===== config.mk =====
export PLATFORM = ihp-sg13g2
export DESIGN_NAME = fifo_uart_tx_flat
export DESIGN_NICKNAME = d
export VERILOG_FILES = /design/src/rtl/uart_pkg.sv /design/src/rtl/fifo_uart_tx_if.sv /design/src/rtl/baud_tick_gen.sv /design/src/rtl/fifo_uart_tx.sv /design/src/flat_wrapper.sv
export SDC_FILE = /design/constraint.sdc
export NUM_CORES = 1
export LEC_CHECK = 0
export ABC_AREA = 1
export BUFFER_PORTS_ARGS = -buffer_cell sg13g2_buf_2
export CAP_MARGIN = 5
export CELL_PAD_IN_SITES_DETAIL_PLACEMENT = 1
export CELL_PAD_IN_SITES_GLOBAL_PLACEMENT = 1
export CORE_AREA = 24 24 107 110
export DETAILED_ROUTE_END_ITERATION = 8
export DIE_AREA = 0 0 131 134
export PLACE_DENSITY = 0.85
export SYNTH_ARGS = -nofsm -noshare
export SYNTH_HDL_FRONTEND = slang
export SYNTH_SLANG_ARGS = --single-unit

===== constraint.sdc =====
create_clock -name clk -period 1.8 [get_ports clk]
set_input_delay 0.36 -clock clk [delete_from_list [all_inputs] [get_ports clk]]
set_output_delay 0.36 -clock clk [all_outputs]
set_load 0.05 [all_outputs]

===== src/rtl/uart_pkg.sv =====
// Shared types for the FIFO-fed UART transmitter.
// Holds the state encoding and the parity helper.
package uart_pkg;

  localparam int DATA_W = 8;

  typedef enum logic [2:0] {
    IDLE,
    REQ,
    LOAD,
    START,
    DATA,
    PARITY,
    STOP
  } tx_state_t;

  function automatic logic parity_bit(
    input logic [DATA_W-1:0] b,
    input logic              odd
  );
    return (^b) ^ odd;
  endfunction

endpackage


===== src/rtl/fifo_uart_tx_if.sv =====
// Read port of the upstream synchronous FIFO.
// master = consumer that pops, slave = FIFO.
interface fifo_uart_tx_if;
  import uart_pkg::*;

  logic              fifo_empty;
  logic [DATA_W-1:0] fifo_data;
  logic              fifo_rd_en;

  modport master (
    output fifo_rd_en,
    input  fifo_empty,
    input  fifo_data
  );

  modport slave (
    input  fifo_rd_en,
    output fifo_empty,
    output fifo_data
  );

endinterface


===== src/rtl/baud_tick_gen.sv =====
// Bit-period counter: runs 0..CLKS_PER_BIT-1 and
// flags the last cycle of each serial bit.
module baud_tick_gen #(
  parameter int CLKS_PER_BIT = 868
) (
  input  logic clk,
  input  logic rst_n,
  input  logic clear,
  output logic tick
);

  localparam int CW = $clog2(CLKS_PER_BIT);
  localparam logic [CW-1:0] LAST =
    CW'(CLKS_PER_BIT - 1);

  logic [CW-1:0] cnt_q;
  logic [CW-1:0] cnt_d;

  always_comb begin
    cnt_d = cnt_q + 1'b1;
    if (clear || cnt_q == LAST) begin
      cnt_d = '0;
    end
  end

  always_ff @(posedge clk or negedge rst_n) begin
    if (!rst_n) begin
      cnt_q <= '0;
    end else begin
      cnt_q <= cnt_d;
    end
  end

  assign tick = !clear && (cnt_q == LAST);

endmodule


===== src/rtl/fifo_uart_tx.sv =====
// Pops bytes from a synchronous FIFO and sends
// them as 8N1 / 8E1 / 8O1 UART frames.
module fifo_uart_tx
  import uart_pkg::*;
#(
  parameter int CLKS_PER_BIT = 868,
  parameter int PARITY_EN    = 0,
  parameter int PARITY_ODD   = 0
) (
  input  logic           clk,
  input  logic           rst_n,
  input  logic           tx_en,
  fifo_uart_tx_if.master fifo,
  output logic           tx,
  output logic           busy,
  output logic           byte_done
);

  tx_state_t         state_q, state_d;
  logic [DATA_W-1:0] shreg_q, shreg_d;
  logic [DATA_W-1:0] byte_q, byte_d;
  logic [2:0]        bit_q, bit_d;
  logic              tx_q, tx_d;
  logic              rd_q, rd_d;
  logic              tick;
  logic              clear;
  logic              go;
  logic              par;

  // Counter idles outside the serial states so
  // every START begins a full bit period.
  assign clear = (state_q == IDLE) ||
                 (state_q == REQ)  ||
                 (state_q == LOAD);

  baud_tick_gen #(
    .CLKS_PER_BIT(CLKS_PER_BIT)
  ) u_baud (
    .clk  (clk),
    .rst_n(rst_n),
    .clear(clear),
    .tick (tick)
  );

  assign go  = tx_en && !fifo.fifo_empty;
  assign par = parity_bit(byte_q, PARITY_ODD != 0);

  always_comb begin
    state_d = state_q;
    shreg_d = shreg_q;
    byte_d  = byte_q;
    bit_d   = bit_q;
    unique case (state_q)
      IDLE: if (go) state_d = REQ;
      REQ:  state_d = LOAD;
      LOAD: begin
        shreg_d = fifo.fifo_data;
        byte_d  = fifo.fifo_data;
        state_d = START;
      end
      START: if (tick) state_d = DATA;
      DATA: begin
        if (tick) begin
          shreg_d = shreg_q >> 1;
          bit_d   = bit_q + 3'd1;
          if (bit_q == 3'd7) begin
            bit_d   = '0;
            state_d = (PARITY_EN != 0) ?
                      PARITY : STOP;
          end
        end
      end
      PARITY: if (tick) state_d = STOP;
      STOP: begin
        if (tick) state_d = go ? REQ : IDLE;
      end
      default: state_d = IDLE;
    endcase
  end

  // Line and pop strobe are registered from the
  // next state so they align with the state reg.
  always_comb begin
    tx_d = 1'b1;
    case (state_d)
      START:   tx_d = 1'b0;
      DATA:    tx_d = shreg_d[0];
      PARITY:  tx_d = par;
      default: tx_d = 1'b1;
    endcase
    rd_d = (state_d == REQ);
  end

  always_ff @(posedge clk or negedge rst_n) begin
    if (!rst_n) begin
      state_q <= IDLE;
      shreg_q <= '0;
      byte_q  <= '0;
      bit_q   <= '0;
      tx_q    <= 1'b1;
      rd_q    <= 1'b0;
    end else begin
      state_q <= state_d;
      shreg_q <= shreg_d;
      byte_q  <= byte_d;
      bit_q   <= bit_d;
      tx_q    <= tx_d;
      rd_q    <= rd_d;
    end
  end

  assign tx              = tx_q;
  assign fifo.fifo_rd_en = rd_q;
  assign busy            = (state_q != IDLE);
  assign byte_done       = (state_q == STOP) && tick;

endmodule


===== src/flat_wrapper.sv =====
// flat-port wrapper written by rule: the top's interface ports become plain ports
module fifo_uart_tx_flat import uart_pkg::*;
#(
  parameter int CLKS_PER_BIT = 868,
  parameter int PARITY_EN    = 0,
  parameter int PARITY_ODD   = 0
)
  (clk, rst_n, tx_en, tx, busy, byte_done, fifo_fifo_rd_en, fifo_fifo_empty, fifo_fifo_data);
  fifo_uart_tx_if fifo_i ();
  input  logic clk;
  input  logic rst_n;
  input  logic tx_en;
  output logic tx;
  output logic busy;
  output logic byte_done;
  output wire logic [$bits(fifo_i.fifo_rd_en)-1:0] fifo_fifo_rd_en;
  input wire logic [$bits(fifo_i.fifo_empty)-1:0] fifo_fifo_empty;
  input wire logic [$bits(fifo_i.fifo_data)-1:0] fifo_fifo_data;
  assign fifo_fifo_rd_en = fifo_i.fifo_rd_en;
  assign fifo_i.fifo_empty = fifo_fifo_empty;
  assign fifo_i.fifo_data = fifo_fifo_data;
  fifo_uart_tx #(.CLKS_PER_BIT(CLKS_PER_BIT), .PARITY_EN(PARITY_EN), .PARITY_ODD(PARITY_ODD)) u_core (.clk(clk), .rst_n(rst_n), .tx_en(tx_en), .fifo(fifo_i), .tx(tx), .busy(busy), .byte_done(byte_done));
endmodule

* Yosys cells after proc, flatten, opt, wreduce, memory -nomap -nowiden
Index checks and enable logic that the tools add are counted.
Operators by class: add/subtract/negate cells 2, eq/ne operators 13, reductions and logical operators 14, mux-type cells 13
Operators with widths (number):
- two-way mux 3 bit | 7
- case mux 3 bit (7 select lines) | 1
- == test 3 bit (second input constant) | 6
- case mux 8 bit (2 select lines) | 1
- adder 10 x 1 -> 10 bit (second input constant) | 1
- == test 10 bit (second input constant) | 1
- two-way mux 10 bit | 1
- == test 3 x 2 -> 1 bit (second input constant) | 3
- two-way mux 8 bit | 1
- XOR reduction 8 bit | 1
- == test 3 x 1 -> 1 bit (second input constant) | 2
- AND reduction 2 bit | 2
- adder 3 x 1 -> 3 bit (second input constant) | 1
- logical AND 1 bit | 3
- zero test 3 bit | 1
- logical OR 1 bit | 3
- case mux 1 bit (3 select lines) | 1
- nonzero test 3 bit | 1
- zero test 1 bit | 2
- != test 2 x 1 -> 1 bit (second input constant) | 1
- nonzero test 2 bit | 1
- two-way mux 1 bit | 1
Word-level totals: register bits after elaboration 34, output and inout bits 4, logic and storage cells 50, input bits 12

* Longest topological paths before layout
Gate-level depths: netlist of run 1.
depth in word-level cells 9, gate-level depth with buffers 10, depth with buffers taken out 10

* Modules after synthesis
A second synthesis of run 1 with hierarchy kept.
Unflattened totals: cells, all modules 184, area, all modules 2944.8 µm²
By module, submodules not included:
- fifo_uart_tx | instances 1, sequential area each 1175.7 µm², cells each 130, area an instance 2086.6 µm²
- baud_tick_gen | instances 1, sequential area each 489.9 µm², cells each 54, area an instance 858.2 µm²

* Worst setup path after synthesis of run 1
No wires, ideal clock.
kind register -> register, start point reg u_core.state_q[0], end point reg u_core.tx_q, in the netlist u_core.tx, path slack 0.580 ns, library setup time 0.125 ns, data required time 1.675 ns, buffers on the path 0, clock period less this slack 1.220 ns, data arrival time 1.094 ns, stages on the path, launching flop included 10, cell sequence dfrbpq_1 -> inv_1 -> nand3_1 -> nor2_1 -> nor2_1 -> nand3_1 -> nor2b_1 -> nor2_1 -> nor2_1 -> nor3_2
On the way: word-level cells in the longest chain between the ends 9, elaborated cells on any way between the ends 24, those cells by class 9 x eq/ne; 10 x mux; 5 x reduce/logical
Ends and longest elaborated chain:
- from (decl) | line fifo_uart_tx.sv:19 | tx_state_t state_q, state_d;
- from (signal assigned) | line fifo_uart_tx.sv:103 | state_q <= state_d;
- == test 3 x 1 -> 1 bit / zero test 3 bit (equally long branches) | line fifo_uart_tx.sv:33, fifo_uart_tx.sv:53, fifo_uart_tx.sv:32
- logical OR 1 bit | line fifo_uart_tx.sv:32 | assign clear = (state_q == IDLE) ||
- logical OR 1 bit | line fifo_uart_tx.sv:33 | (state_q == REQ) ||
- zero test 1 bit | line baud_tick_gen.sv:34 | assign tick = !clear && (cnt_q == LAST);
- logical AND 1 bit | line baud_tick_gen.sv:34
- two-way mux 3 bit (on tied branches)
- case mux 3 bit (7 select lines) | line fifo_uart_tx.sv:53 | unique case (state_q)
- == test 3 bit / == test 3 x 2 -> 1 bit (equally long branches) | line fifo_uart_tx.sv:85 | case (state_d)
- case mux 1 bit (3 select lines) * | line fifo_uart_tx.sv:85
- to (signal assigned) | line fifo_uart_tx.sv:107 | tx_q <= tx_d;
- to (decl) | line fifo_uart_tx.sv:23 | logic tx_q, tx_d;
Every way passes the cells marked *; elsewhere a longest branch is shown, timed or not. The select of a mux whose other input is x is not followed. A chain may end at the register's enable or synchronous reset.

* Worst setup path after layout of run 1
start point reg u_core.state_q[2], end point out byte_done
On the way: word-level cells in the longest chain between the ends 6, elaborated cells on any way between the ends 9, those cells by class 3 x eq/ne; 6 x reduce/logical
Ends and longest elaborated chain:
- == test 3 x 1 -> 1 bit / zero test 3 bit (equally long branches) | line fifo_uart_tx.sv:33, fifo_uart_tx.sv:32
- logical OR 1 bit | line fifo_uart_tx.sv:32
- logical OR 1 bit | line fifo_uart_tx.sv:33
- zero test 1 bit | line baud_tick_gen.sv:34
- logical AND 1 bit | line baud_tick_gen.sv:34
- logical AND 1 bit * | line fifo_uart_tx.sv:115 | assign byte_done = (state_q == STOP) && tick;
- to (decl) | line flat_wrapper.sv:15 | output logic byte_done;
Every way passes the cells marked *; elsewhere a longest branch is shown, timed or not.

==> summary.txt, run 1 <==
CTS
  • H-tree depth: 3
  • # hold bufs at CTS: 0
  • Root Buffer: buf_4
  • Max clock buf depth: 2
  • Post-CTS Setup Bufs: 0
  • Clk sinks: 34
  • CTS buffer count: 9
  • # resized after CTS: 0
  • Clock Pin Slew Worst Setup and Hold Paths: 40 ps
  • Worst-Skew Late Latency: between 200 and 250 ps
  • CTS tree: done

Floorplanning
  • Die extent in x: 131 µm
  • Height of the chip: roughly 130 µm
  • Std-Cell Rows: 22
  • Tapcells: 0
  • Core footprint: 0.00687 mm²
  • Die Area: 0.0176 mm²
  • Initial core utilization: approximately 46%
  • Top-level port count: 16

Timing
  • Slew at the pin closest to its max-slew limit: about 260 ps
  • Worst hold slack: 280 ps
  • Final-report setup violation count: 0
  • RSZ-0062 raised after global routing: no
  • Final Critical Period: between 1000 and 1500 ps
  • Max-fanout violation count: 0
  • Slew Viols, Final: 0
  • Setup TNS: 0 ps
  • Fmax: about 710 MHz
  • Skew final: roughly 5.5 ps
  • Final-report hold violation count: 0
  • Period utilization: a little under 80%
  • Slew Limit Headroom: roughly 90%

Placed design
  • Port Buffers: 15
  • RePlAce Congestion: 0.479
  • Post-DP Area: ~0.0033 mm²
  • HPWL after DPL: 3.96 mm

Pwr
  • Pwr Density: a little over 400 mW/mm²
  • Leak pwr: 199 nW
  • Maximum vdd drop: ~2700 µV

Logic synthesis
  • Ys Warns: 1
  • Netlist Area Pre-Place: 0.00314 mm²
  • Synthesis-stage register bit count: 34
  • Mean Syn Cell Area: ~16 µm²
  • Syn Inst Count: between 150 and 200
  • Mapped Nets: 209
  • Sequential area share after synthesis: a little over half
  • Distinct cells, synth: 22

Hold path
  • HP Start: u_core.u_baud.cnt_q[0]
  • Worst hold-check path type: flop to flop

GRT
  • Number of global-route vias before repair: around 1400
  • Total track usage: 4.39%
  • Pin count of the biggest net entering global routing: 9
  • Initial antenna violation count: 0
  • Global-route wire length before repair: between 8 and 9 mm
  • Grt total ovfl: 0

Route
  • DR vias/cell: between 5 and 6
  • First-pass detailed-route iteration total: 4
  • Total number of vias: between 1000 and 1500
  • Routed len/inst: approximately 22 µm
  • Final ANT Viol Nets: 0
  • Residual DRC: 0
  • Initial DRC Count: 61
  • Routed Wire Length: 5.21 mm

Critical path
  • Worst-path maximum fanout: 4
  • Crit path from: u_core.state_q[2]
  • CP Launch Type: flop
  • Critical R2R Launch: u_core.state_q[1]
  • Setup crit end kind: output pin
  • Critical Path AT: ~1100 ps
  • CP Data Required Time: between 1000 and 1500 ps
  • WS Path Type: flop to output pin

Cells and area
  • Final #Nets: 242
  • Diodes inserted: 0
  • Layout cell share with drive strength beyond 1: between 20% and 30%
  • Cell area after layout: approximately 0.0035 mm²
  • P&R area growth vs syn: 11.1%
  • Fill cells: 489

Outcome
  • Outcome: completed

Flow run
  • Max-Cap Viols: 0
==> area by class of cell <==
class / count / area, µm² / share of cell area [%]
timing repair buffer: 23 / 194 / 5.56
clock inverter: 6 / 32.7 / 0.935
clock buffer: 9 / 131 / 3.74
sequential: 34 / 1670 / 47.7
inverter: 32 / 185 / 5.30
multi-input combinational: 130 / 1280 / 36.8
==> sequential cells by signal, summed over array words and instances (netlist names) <==
signal and cells:
u_core.state_q 3, u_core.tx 1, u_core.u_baud.cnt_q 10, u_core.byte_q 8
u_core.shreg_q 8, u_core.bit_q 3, u_core.fifo.fifo_rd_en 1
==> stage by stage <==
step | power [mW] | util (%) | instances | setup slack, ps
floorplan | 1.04 | - | 197 | 580
global placement | 1.07 | 48.5 | 219 | 594
detailed placement | 1.07 | 48.5 | 219 | 557
CTS | 1.45 | 50.9 | 234 | 394
global route | 1.49 | 50.9 | 234 | 313
finish | 1.44 | 50.9 | 234 | 384
==> kinds of logic (layout without fill, tap and decap cells) <==
group                     Yosys count  count (layout)  synth area share (%)
DFF                                34              34                  53.0
muxes                               6               6                  3.46
xor gates and xnor gates            9               9                  4.16
AOI/OAI and AO/OA                  19              19                  5.82
buffers and inverters              33              70                  6.12
and+or+nand+nor                    96              96                  27.4
==> cell usage in the layout (no fill, tap or decap) <==
cell type / instances
inv_1: 34
dfrbpq_1: 34
nor2_1: 25
nand2_1: 20
nor3_1: 15
buf_2: 15
o21ai_1: 12
xnor2_1: 9
buf_4: 9
buf_1: 8
nand3_1: 7
nand2_2: 6
nor2_2: 6
nor2b_1: 6
a22oi_1: 6
mux2_1: 6
nor3_2: 5
inv_2: 3
nor2b_2: 2
nand2b_1: 2
inv_4: 1
nand4_1: 1
nand2b_2: 1
a21oi_1: 1
==> cells in the mapped netlist (all sizes together) <==
| cell | count | share of area, % |
|---|---|---|
| nand2 | 26 | 6.7 |
| buf | 1 | 0.23 |
| inv | 32 | 5.9 |
| a22oi | 6 | 2.1 |
| nand2b | 3 | 1.0 |
| a21oi | 1 | 0.29 |
| xnor2 | 9 | 4.2 |
| o21ai | 12 | 3.5 |
| nand4 | 1 | 0.35 |
| nand3 | 7 | 2.0 |
| mux2 | 6 | 3.5 |
| nor3 | 20 | 6.9 |
| nor2 | 31 | 7.9 |
| nor2b | 8 | 2.5 |
| dfrbpq | 34 | 53 |
==> power breakdown <==
part / switching (mW) / internal [mW]
registers: 0.00621 / 1.00
clock network: 0.192 / 0.193
logic: 0.0241 / 0.0240
==> layer usage <==
metal	routed length [µm]	track usage [%]	up-vias	share of wire, %
Metal1	-	-	723	-
Metal2	2920	11.5	584	56
Metal3	2260	6.68	7	43
Metal4	30	0	0	0.58
Metal5	0	0	-	0
==> worst paths after layout <==
| check | to | depth (start not counted) | slack, ps |
|---|---|---|---|
| max in group asynchronous | u_core.u_baud.cnt_q[8] | 2 | 1160 |
| min in group asynchronous | u_core.shreg_q[7] | 1 | 350 |
| max | byte_done | 5 | 380 |
| max reg2reg | u_core.tx | 9 | 530 |
| min | u_core.u_baud.cnt_q[0] | 1 | 280 |
| min reg2reg | u_core.u_baud.cnt_q[0] | 1 | 280 |
==> worst max-delay path: stages (launching register included) <==
cell and delay [ps]:
dfrbpq_1 230, inv_1 80, nor3_1 190, inv_1 100, nor2_2 80, buf_2 160
Note: power is estimated with default switching activity, not from simulation.
==> run 2, diff against run 1 <==
==> constraint.sdc (replaced) <==
create_clock -name clk -period 1.5 [get_ports clk]
set_input_delay 0.3 -clock clk [delete_from_list [all_inputs] [get_ports clk]]
set_output_delay 0.3 -clock clk [all_outputs]
set_load 0.05 [all_outputs]
==> run 2 against run 1 <==
Compared with the run above:
- routed wire length is 6.2% higher
- cell count fell by 0.43%
- non-clock buffer count is 1 lower
- count of clock-buffer cells in the layout unchanged
- sequential share of layout area up 0.099 points
- utilization is 0.11 points lower
- die area stayed put
- first-iteration DRC count rose by 38%
- critical path depth stayed put
- via count grew 3.3%
==> summary.txt, run 2 (synthesis results as in run 1) <==
Outcome
  • Outcome: completed

CTS
  • Post-CTS Setup Bufs: 0
  • CTS buffer count: 9
  • Max clock buf depth: 2
  • Root Buffer: buf_4
  • H-tree depth: 3
  • Worst-Skew Late Latency: around 230 ps
  • # hold bufs at CTS: 0
  • Clk sinks: 34
  • # resized after CTS: 0
  • CTS tree: done
  • Clock Pin Slew Worst Setup and Hold Paths: about 40 ps

Placed design
  • Setup slack at placement: roughly 280 ps
  • Post-DP Area: around 0.0033 mm²
  • RePlAce Congestion: 0.483
  • HPWL after DPL: about 4.3 mm
  • Port Buffers: 15

Critical path
  • Worst r2r path cells: 8
  • R2R Setup Slk: 250 ps
  • CP Launch Type: flop
  • Worst-path maximum fanout: 4
  • Reg-to-reg critical path endpoint: u_core.tx
  • WS Path Type: flop to output pin
  • CP Data Required Time: 1200 ps
  • Critical Path AT: approximately 1000 ps
  • Setup crit end kind: output pin
  • Critical R2R Launch: u_core.state_q[2]

GRT
  • Grt total ovfl: 0
  • Global-route wire length before repair: about 9.0 mm
  • Total track usage: about 4.5%
  • Pin count of the biggest net entering global routing: 9
  • Initial antenna violation count: 0
  • Number of global-route vias before repair: approximately 1500

Cells and area
  • Largest register FFs: 10
  • Top Registers: u_core.u_baud.cnt_q x10, u_core.byte_q x8, u_core.shreg_q x8
  • Storage element area: roughly 0.0017 mm²
  • Multi-input gate area: roughly 0.0013 mm²
  • Final #Nets: roughly 240
  • Commonest cells after routing, fill and taps aside: inv_1, dfrbpq_1, nor2_1
  • Cell area after layout: approximately 0.0035 mm²
  • P&R area growth vs syn: 10.9%
  • Largest Register: u_core.u_baud.cnt_q
  • Layout cell share with drive strength beyond 1: about a fifth
  • Diodes inserted: 0
  • Fill cells: around 480

Timing
  • Post-route setup slack: between 150 and 200 ps
  • Final Critical Period: roughly 1300 ps
  • Fmax: approximately 750 MHz
  • Period utilization: 89.5%
  • Setup TNS: 0 ps
  • Slew Limit Headroom: roughly 90%
  • Final-report hold violation count: 0
  • Max-fanout violation count: 0
  • RSZ-0062 raised after global routing: no
  • Slew Viols, Final: 0
  • Slew at the pin closest to its max-slew limit: roughly 270 ps
  • Skew final: 6.60 ps
  • Final-report setup violation count: 0

Route
  • Residual DRC: 0
  • Routed len/inst: 23.7 µm
  • DR vias/cell: between 5 and 6
  • Total number of vias: between 1000 and 1500
  • First-pass detailed-route iteration total: 4
  • Final ANT Viol Nets: 0
  • Routed Wire Length: between 5 and 6 mm
  • Initial DRC Count: 84

Floorplanning
  • Tapcells: 0
  • Die Area: about 0.018 mm²
  • Std-Cell Rows: 22
  • Initial core utilization: approximately 46%
  • Top-level port count: 16
  • Height of the chip: approximately 130 µm
  • Die extent in x: around 130 µm
  • Core footprint: just under 0.007 mm²

Pwr
  • Pwr Density: about 500 mW/mm²
  • Leak pwr: around 200 nW
  • Maximum vdd drop: around 3800 µV

Flow run
  • Max-Cap Viols: 0

Hold path
  • Worst hold-check path type: input pin to flop
  • Hold Path End: u_core.byte_q[0]
  • HP Start: fifo_fifo_data[0]
  • Hold-critical path depth: 3
## run 2: report_power, final
| group | switching (mW) | internal [mW] | total (mW) |
|---|---|---|---|
| Sequential | 0.00781 | 1.20 | 1.21 |
| Clock | 0.228 | 0.232 | 0.460 |
| Combinational | 0.0312 | 0.0284 | 0.0596 |
## run 2: cell type report
class,count,share of cell area (%)
multi-input cells,130,36.9
inverters,32,5.31
clock buffers,9,3.75
repair buffers,22,5.36
clock inverters,6,0.937
flip-flops and latches,34,47.8
## run 2: worst max-delay path by stage
stage	startpoint	slack, ps	to	cells past startpoint
finish	u_core.state_q[2]	160	byte_done	5
global route	u_core.state_q[2]	70	byte_done	5
CTS	u_core.u_baud.cnt_q[0]	160	byte_done	5
detailed placement	u_core.u_baud.cnt_q[0]	280	u_core.tx	8
global placement	u_core.u_baud.cnt_q[0]	300	u_core.tx	8
floorplan	u_core.state_q[0]	280	u_core.tx	9
## run 2: worst max-delay path, stage by stage (launching register included)
cell,delay [ps]
dfrbpq_1,240
inv_1,80
nor3_1,170
inv_1,90
nor2_2,80
buf_2,160
## run 2: metrics by stage
step	instances	power [mW]	hold slack, ps	utilization [%]
after floorplan	197	1.25	258	-
after global placement	218	1.28	266	48.4
after detailed placement	218	1.28	280	48.4
after CTS	233	1.74	252	50.8
after global routing	233	1.79	257	50.8
final	233	1.73	257	50.8
## run 2: per-layer routing
metal	share of wire, %	vias to the layer above	wire [µm]	GRT usage (%)
Metal1	-	729	-	-
Metal3	43	10	2400	7.06
Metal2	55	619	3050	11.7
Metal5	0	-	0	0
Metal4	1.3	0	74	0
==> run 3, diff against run 2 <==
==> constraint.sdc (replaced) <==
create_clock -name clk -period 1.5 [get_ports clk]
set_input_delay 0.075 -clock clk [delete_from_list [all_inputs] [get_ports clk]]
set_output_delay 0.075 -clock clk [all_outputs]
set_load 0.05 [all_outputs]
==> run 3 against run 2 <==
Compared with the run above:
- via count is 2.7% lower
- global-route usage shrank 0.10 points
- critical path depth increased by 4
- clock skew about the same
- combinational power down 1%
- count of clock-buffer cells in the layout stayed put
==> summary.txt, run 3 (synthesis results as in run 1) <==
GRT
  • Initial antenna violation count: 0
  • Metal2 Resource Use GR: ~11%
  • Gr busiest metal: Metal2
  • Pin count of the biggest net entering global routing: 9
  • Number of global-route vias before repair: 1499
  • Metal4 Track Usage GR: 0%
  • Global-route wire length before repair: between 8 and 9 mm
  • Total track usage: 4.44%
  • Grt total ovfl: 0
  • Global Route Metal3 Usage: between 7 and 8%

CTS
  • Post-CTS Setup Bufs: 0
  • H-tree depth: 3
  • Worst-Skew Late Latency: 220 ps
  • # hold bufs at CTS: 0
  • CTS tree: done
  • Root Buffer: buf_4
  • Clock Pin Slew Worst Setup and Hold Paths: 40 ps
  • Clk sinks: 34
  • CTS buffer count: 9
  • Max clock buf depth: 2
  • # resized after CTS: 0

Cells and area
  • P&R area growth vs syn: 10.9%
  • Top Registers: u_core.u_baud.cnt_q x10, u_core.byte_q x8, u_core.shreg_q x8
  • Multi-input gate area: around 0.0013 mm²
  • Fill cells: slightly below 500
  • Largest Register: u_core.u_baud.cnt_q
  • Cell area after layout: between 0.003 and 0.004 mm²
  • Final #Nets: ~240
  • Layout cell share with drive strength beyond 1: about 21%
  • Commonest cells after routing, fill and taps aside: inv_1, dfrbpq_1, nor2_1
  • Largest register FFs: 10
  • Diodes inserted: 0
  • Storage element area: between 0.0015 and 0.002 mm²

Flow run
  • Max-Cap Viols: 0

Route
  • Total number of vias: 1322
  • Residual DRC: 0
  • Initial DRC Count: between 50 and 60
  • Routed Wire Length: around 5.3 mm
  • Final ANT Viol Nets: 0
  • First-pass detailed-route iteration total: 4
  • Routed len/inst: roughly 23 µm
  • DR vias/cell: ~5.7

Timing
  • Slew at the pin closest to its max-slew limit: around 260 ps
  • RSZ-0062 raised after global routing: no
  • Final-report hold violation count: 0
  • Max-fanout violation count: 0
  • Slew Viols, Final: 0
  • Setup TNS: 0 ps
  • Period utilization: roughly 86%
  • Worst hold slack: between 40 and 50 ps
  • Final Critical Period: 1280 ps
  • Fmax: 779 MHz
  • Skew final: 6.27 ps
  • Slew Limit Headroom: 89.7%
  • Final-report setup violation count: 0

Placed design
  • HPWL after DPL: 4.09 mm
  • Port Buffers: 15
  • Post-DP Area: roughly 0.0033 mm²
  • RePlAce Congestion: roughly 0.48

Hold path
  • Hold-critical path depth: 3
  • Worst hold-check path type: input pin to flop
  • HP Start: fifo_fifo_data[0]
  • Hold Path End: u_core.byte_q[0]

Pwr
  • Leak pwr: about 200 nW
  • Int Pwr: approximately 1.5 mW
  • Comb pwr share: 3.4%
  • Pwr Density: around 500 mW/mm²
  • Reg power frac: a little over two thirds
  • Clock power share: 26.5%
  • Sw frac: between 10% and 20%
  • P_sw: approximately 0.26 mW
  • Maximum vdd drop: between 3000 and 4000 µV

Floorplanning
  • Initial core utilization: between 40% and 50%
  • Die extent in x: between 100 and 150 µm
  • Core footprint: about 0.0069 mm²
  • Height of the chip: 134 µm
  • Tapcells: 0
  • Die Area: between 0.015 and 0.02 mm²
  • Top-level port count: 16
  • Std-Cell Rows: 22

Critical path
  • WS Path Type: flop to flop
  • R2R Setup Slk: around 220 ps
  • Worst r2r path cells: 9
  • Setup crit end kind: flop
  • Critical R2R Launch: u_core.state_q[1]
  • Worst-path maximum fanout: 8
  • Critical Path AT: around 1400 ps
  • CP Data Required Time: approximately 1600 ps
  • Reg-to-reg critical path endpoint: u_core.tx
  • CP Launch Type: flop

Outcome
  • Outcome: completed
## run 3: cell counts in the layout (fill, tap and decap cells not counted)
No cell type changed its count.
## run 3: cell type report
cell class	count	area share (%)
sequential	34	47.8
inverter	32	5.31
clock inverter	6	0.937
clock buffer	9	3.75
multi-input combinational	130	36.9
timing repair buffer	22	5.36
## run 3: metal layers
metal / part of all wire (%) / wire length [µm] / vias up
Metal1: - / - / 721
Metal2: 54 / 2890 / 580
Metal3: 43 / 2320 / 18
Metal4: 2.0 / 109 / 3
Metal5: 0.37 / 20 / -
## run 3: how the worst max path moves through the flow
stage	endpoint	start	slack [ps]	cells after the start
floorplan	u_core.tx	u_core.state_q[0]	280	9
global placement	u_core.tx	u_core.u_baud.cnt_q[0]	290	8
finish	u_core.tx	u_core.state_q[1]	220	9
detailed placement	u_core.tx	u_core.u_baud.cnt_q[0]	230	8
global route	u_core.tx	u_core.u_baud.cnt_q[7]	70	9
CTS	u_core.tx	u_core.state_q[1]	200	9
## run 3: through the flow
stage	power, mW	utilization, %	instances	setup slack, ps
after floorplan	1.25	-	197	280
after global placement	1.28	48.4	218	291
after detailed placement	1.28	48.4	218	226
after CTS	1.74	50.8	233	198
after global routing	1.79	50.8	233	69.9
final	1.73	50.8	233	216
## run 3: worst max-delay path, stage by stage (launching register included)
cell	delay (ps)
dfrbpq_1	220
inv_4	50
nand2_2	60
nor2_2	110
nand3_1	260
nand2b_2	190
nor2b_2	60
nor2_2	70
nor3_1	60
nor3_2	80
## run 3: power groups by stage
stage	clock network (mW)	registers (mW)	logic [mW]
floorplan	0	1.22	0.0287
global placement	0	1.22	0.0575
detailed placement	0	1.22	0.0594
CTS	0.471	1.21	0.0595
global route	0.510	1.21	0.0643
finish	0.459	1.21	0.0589
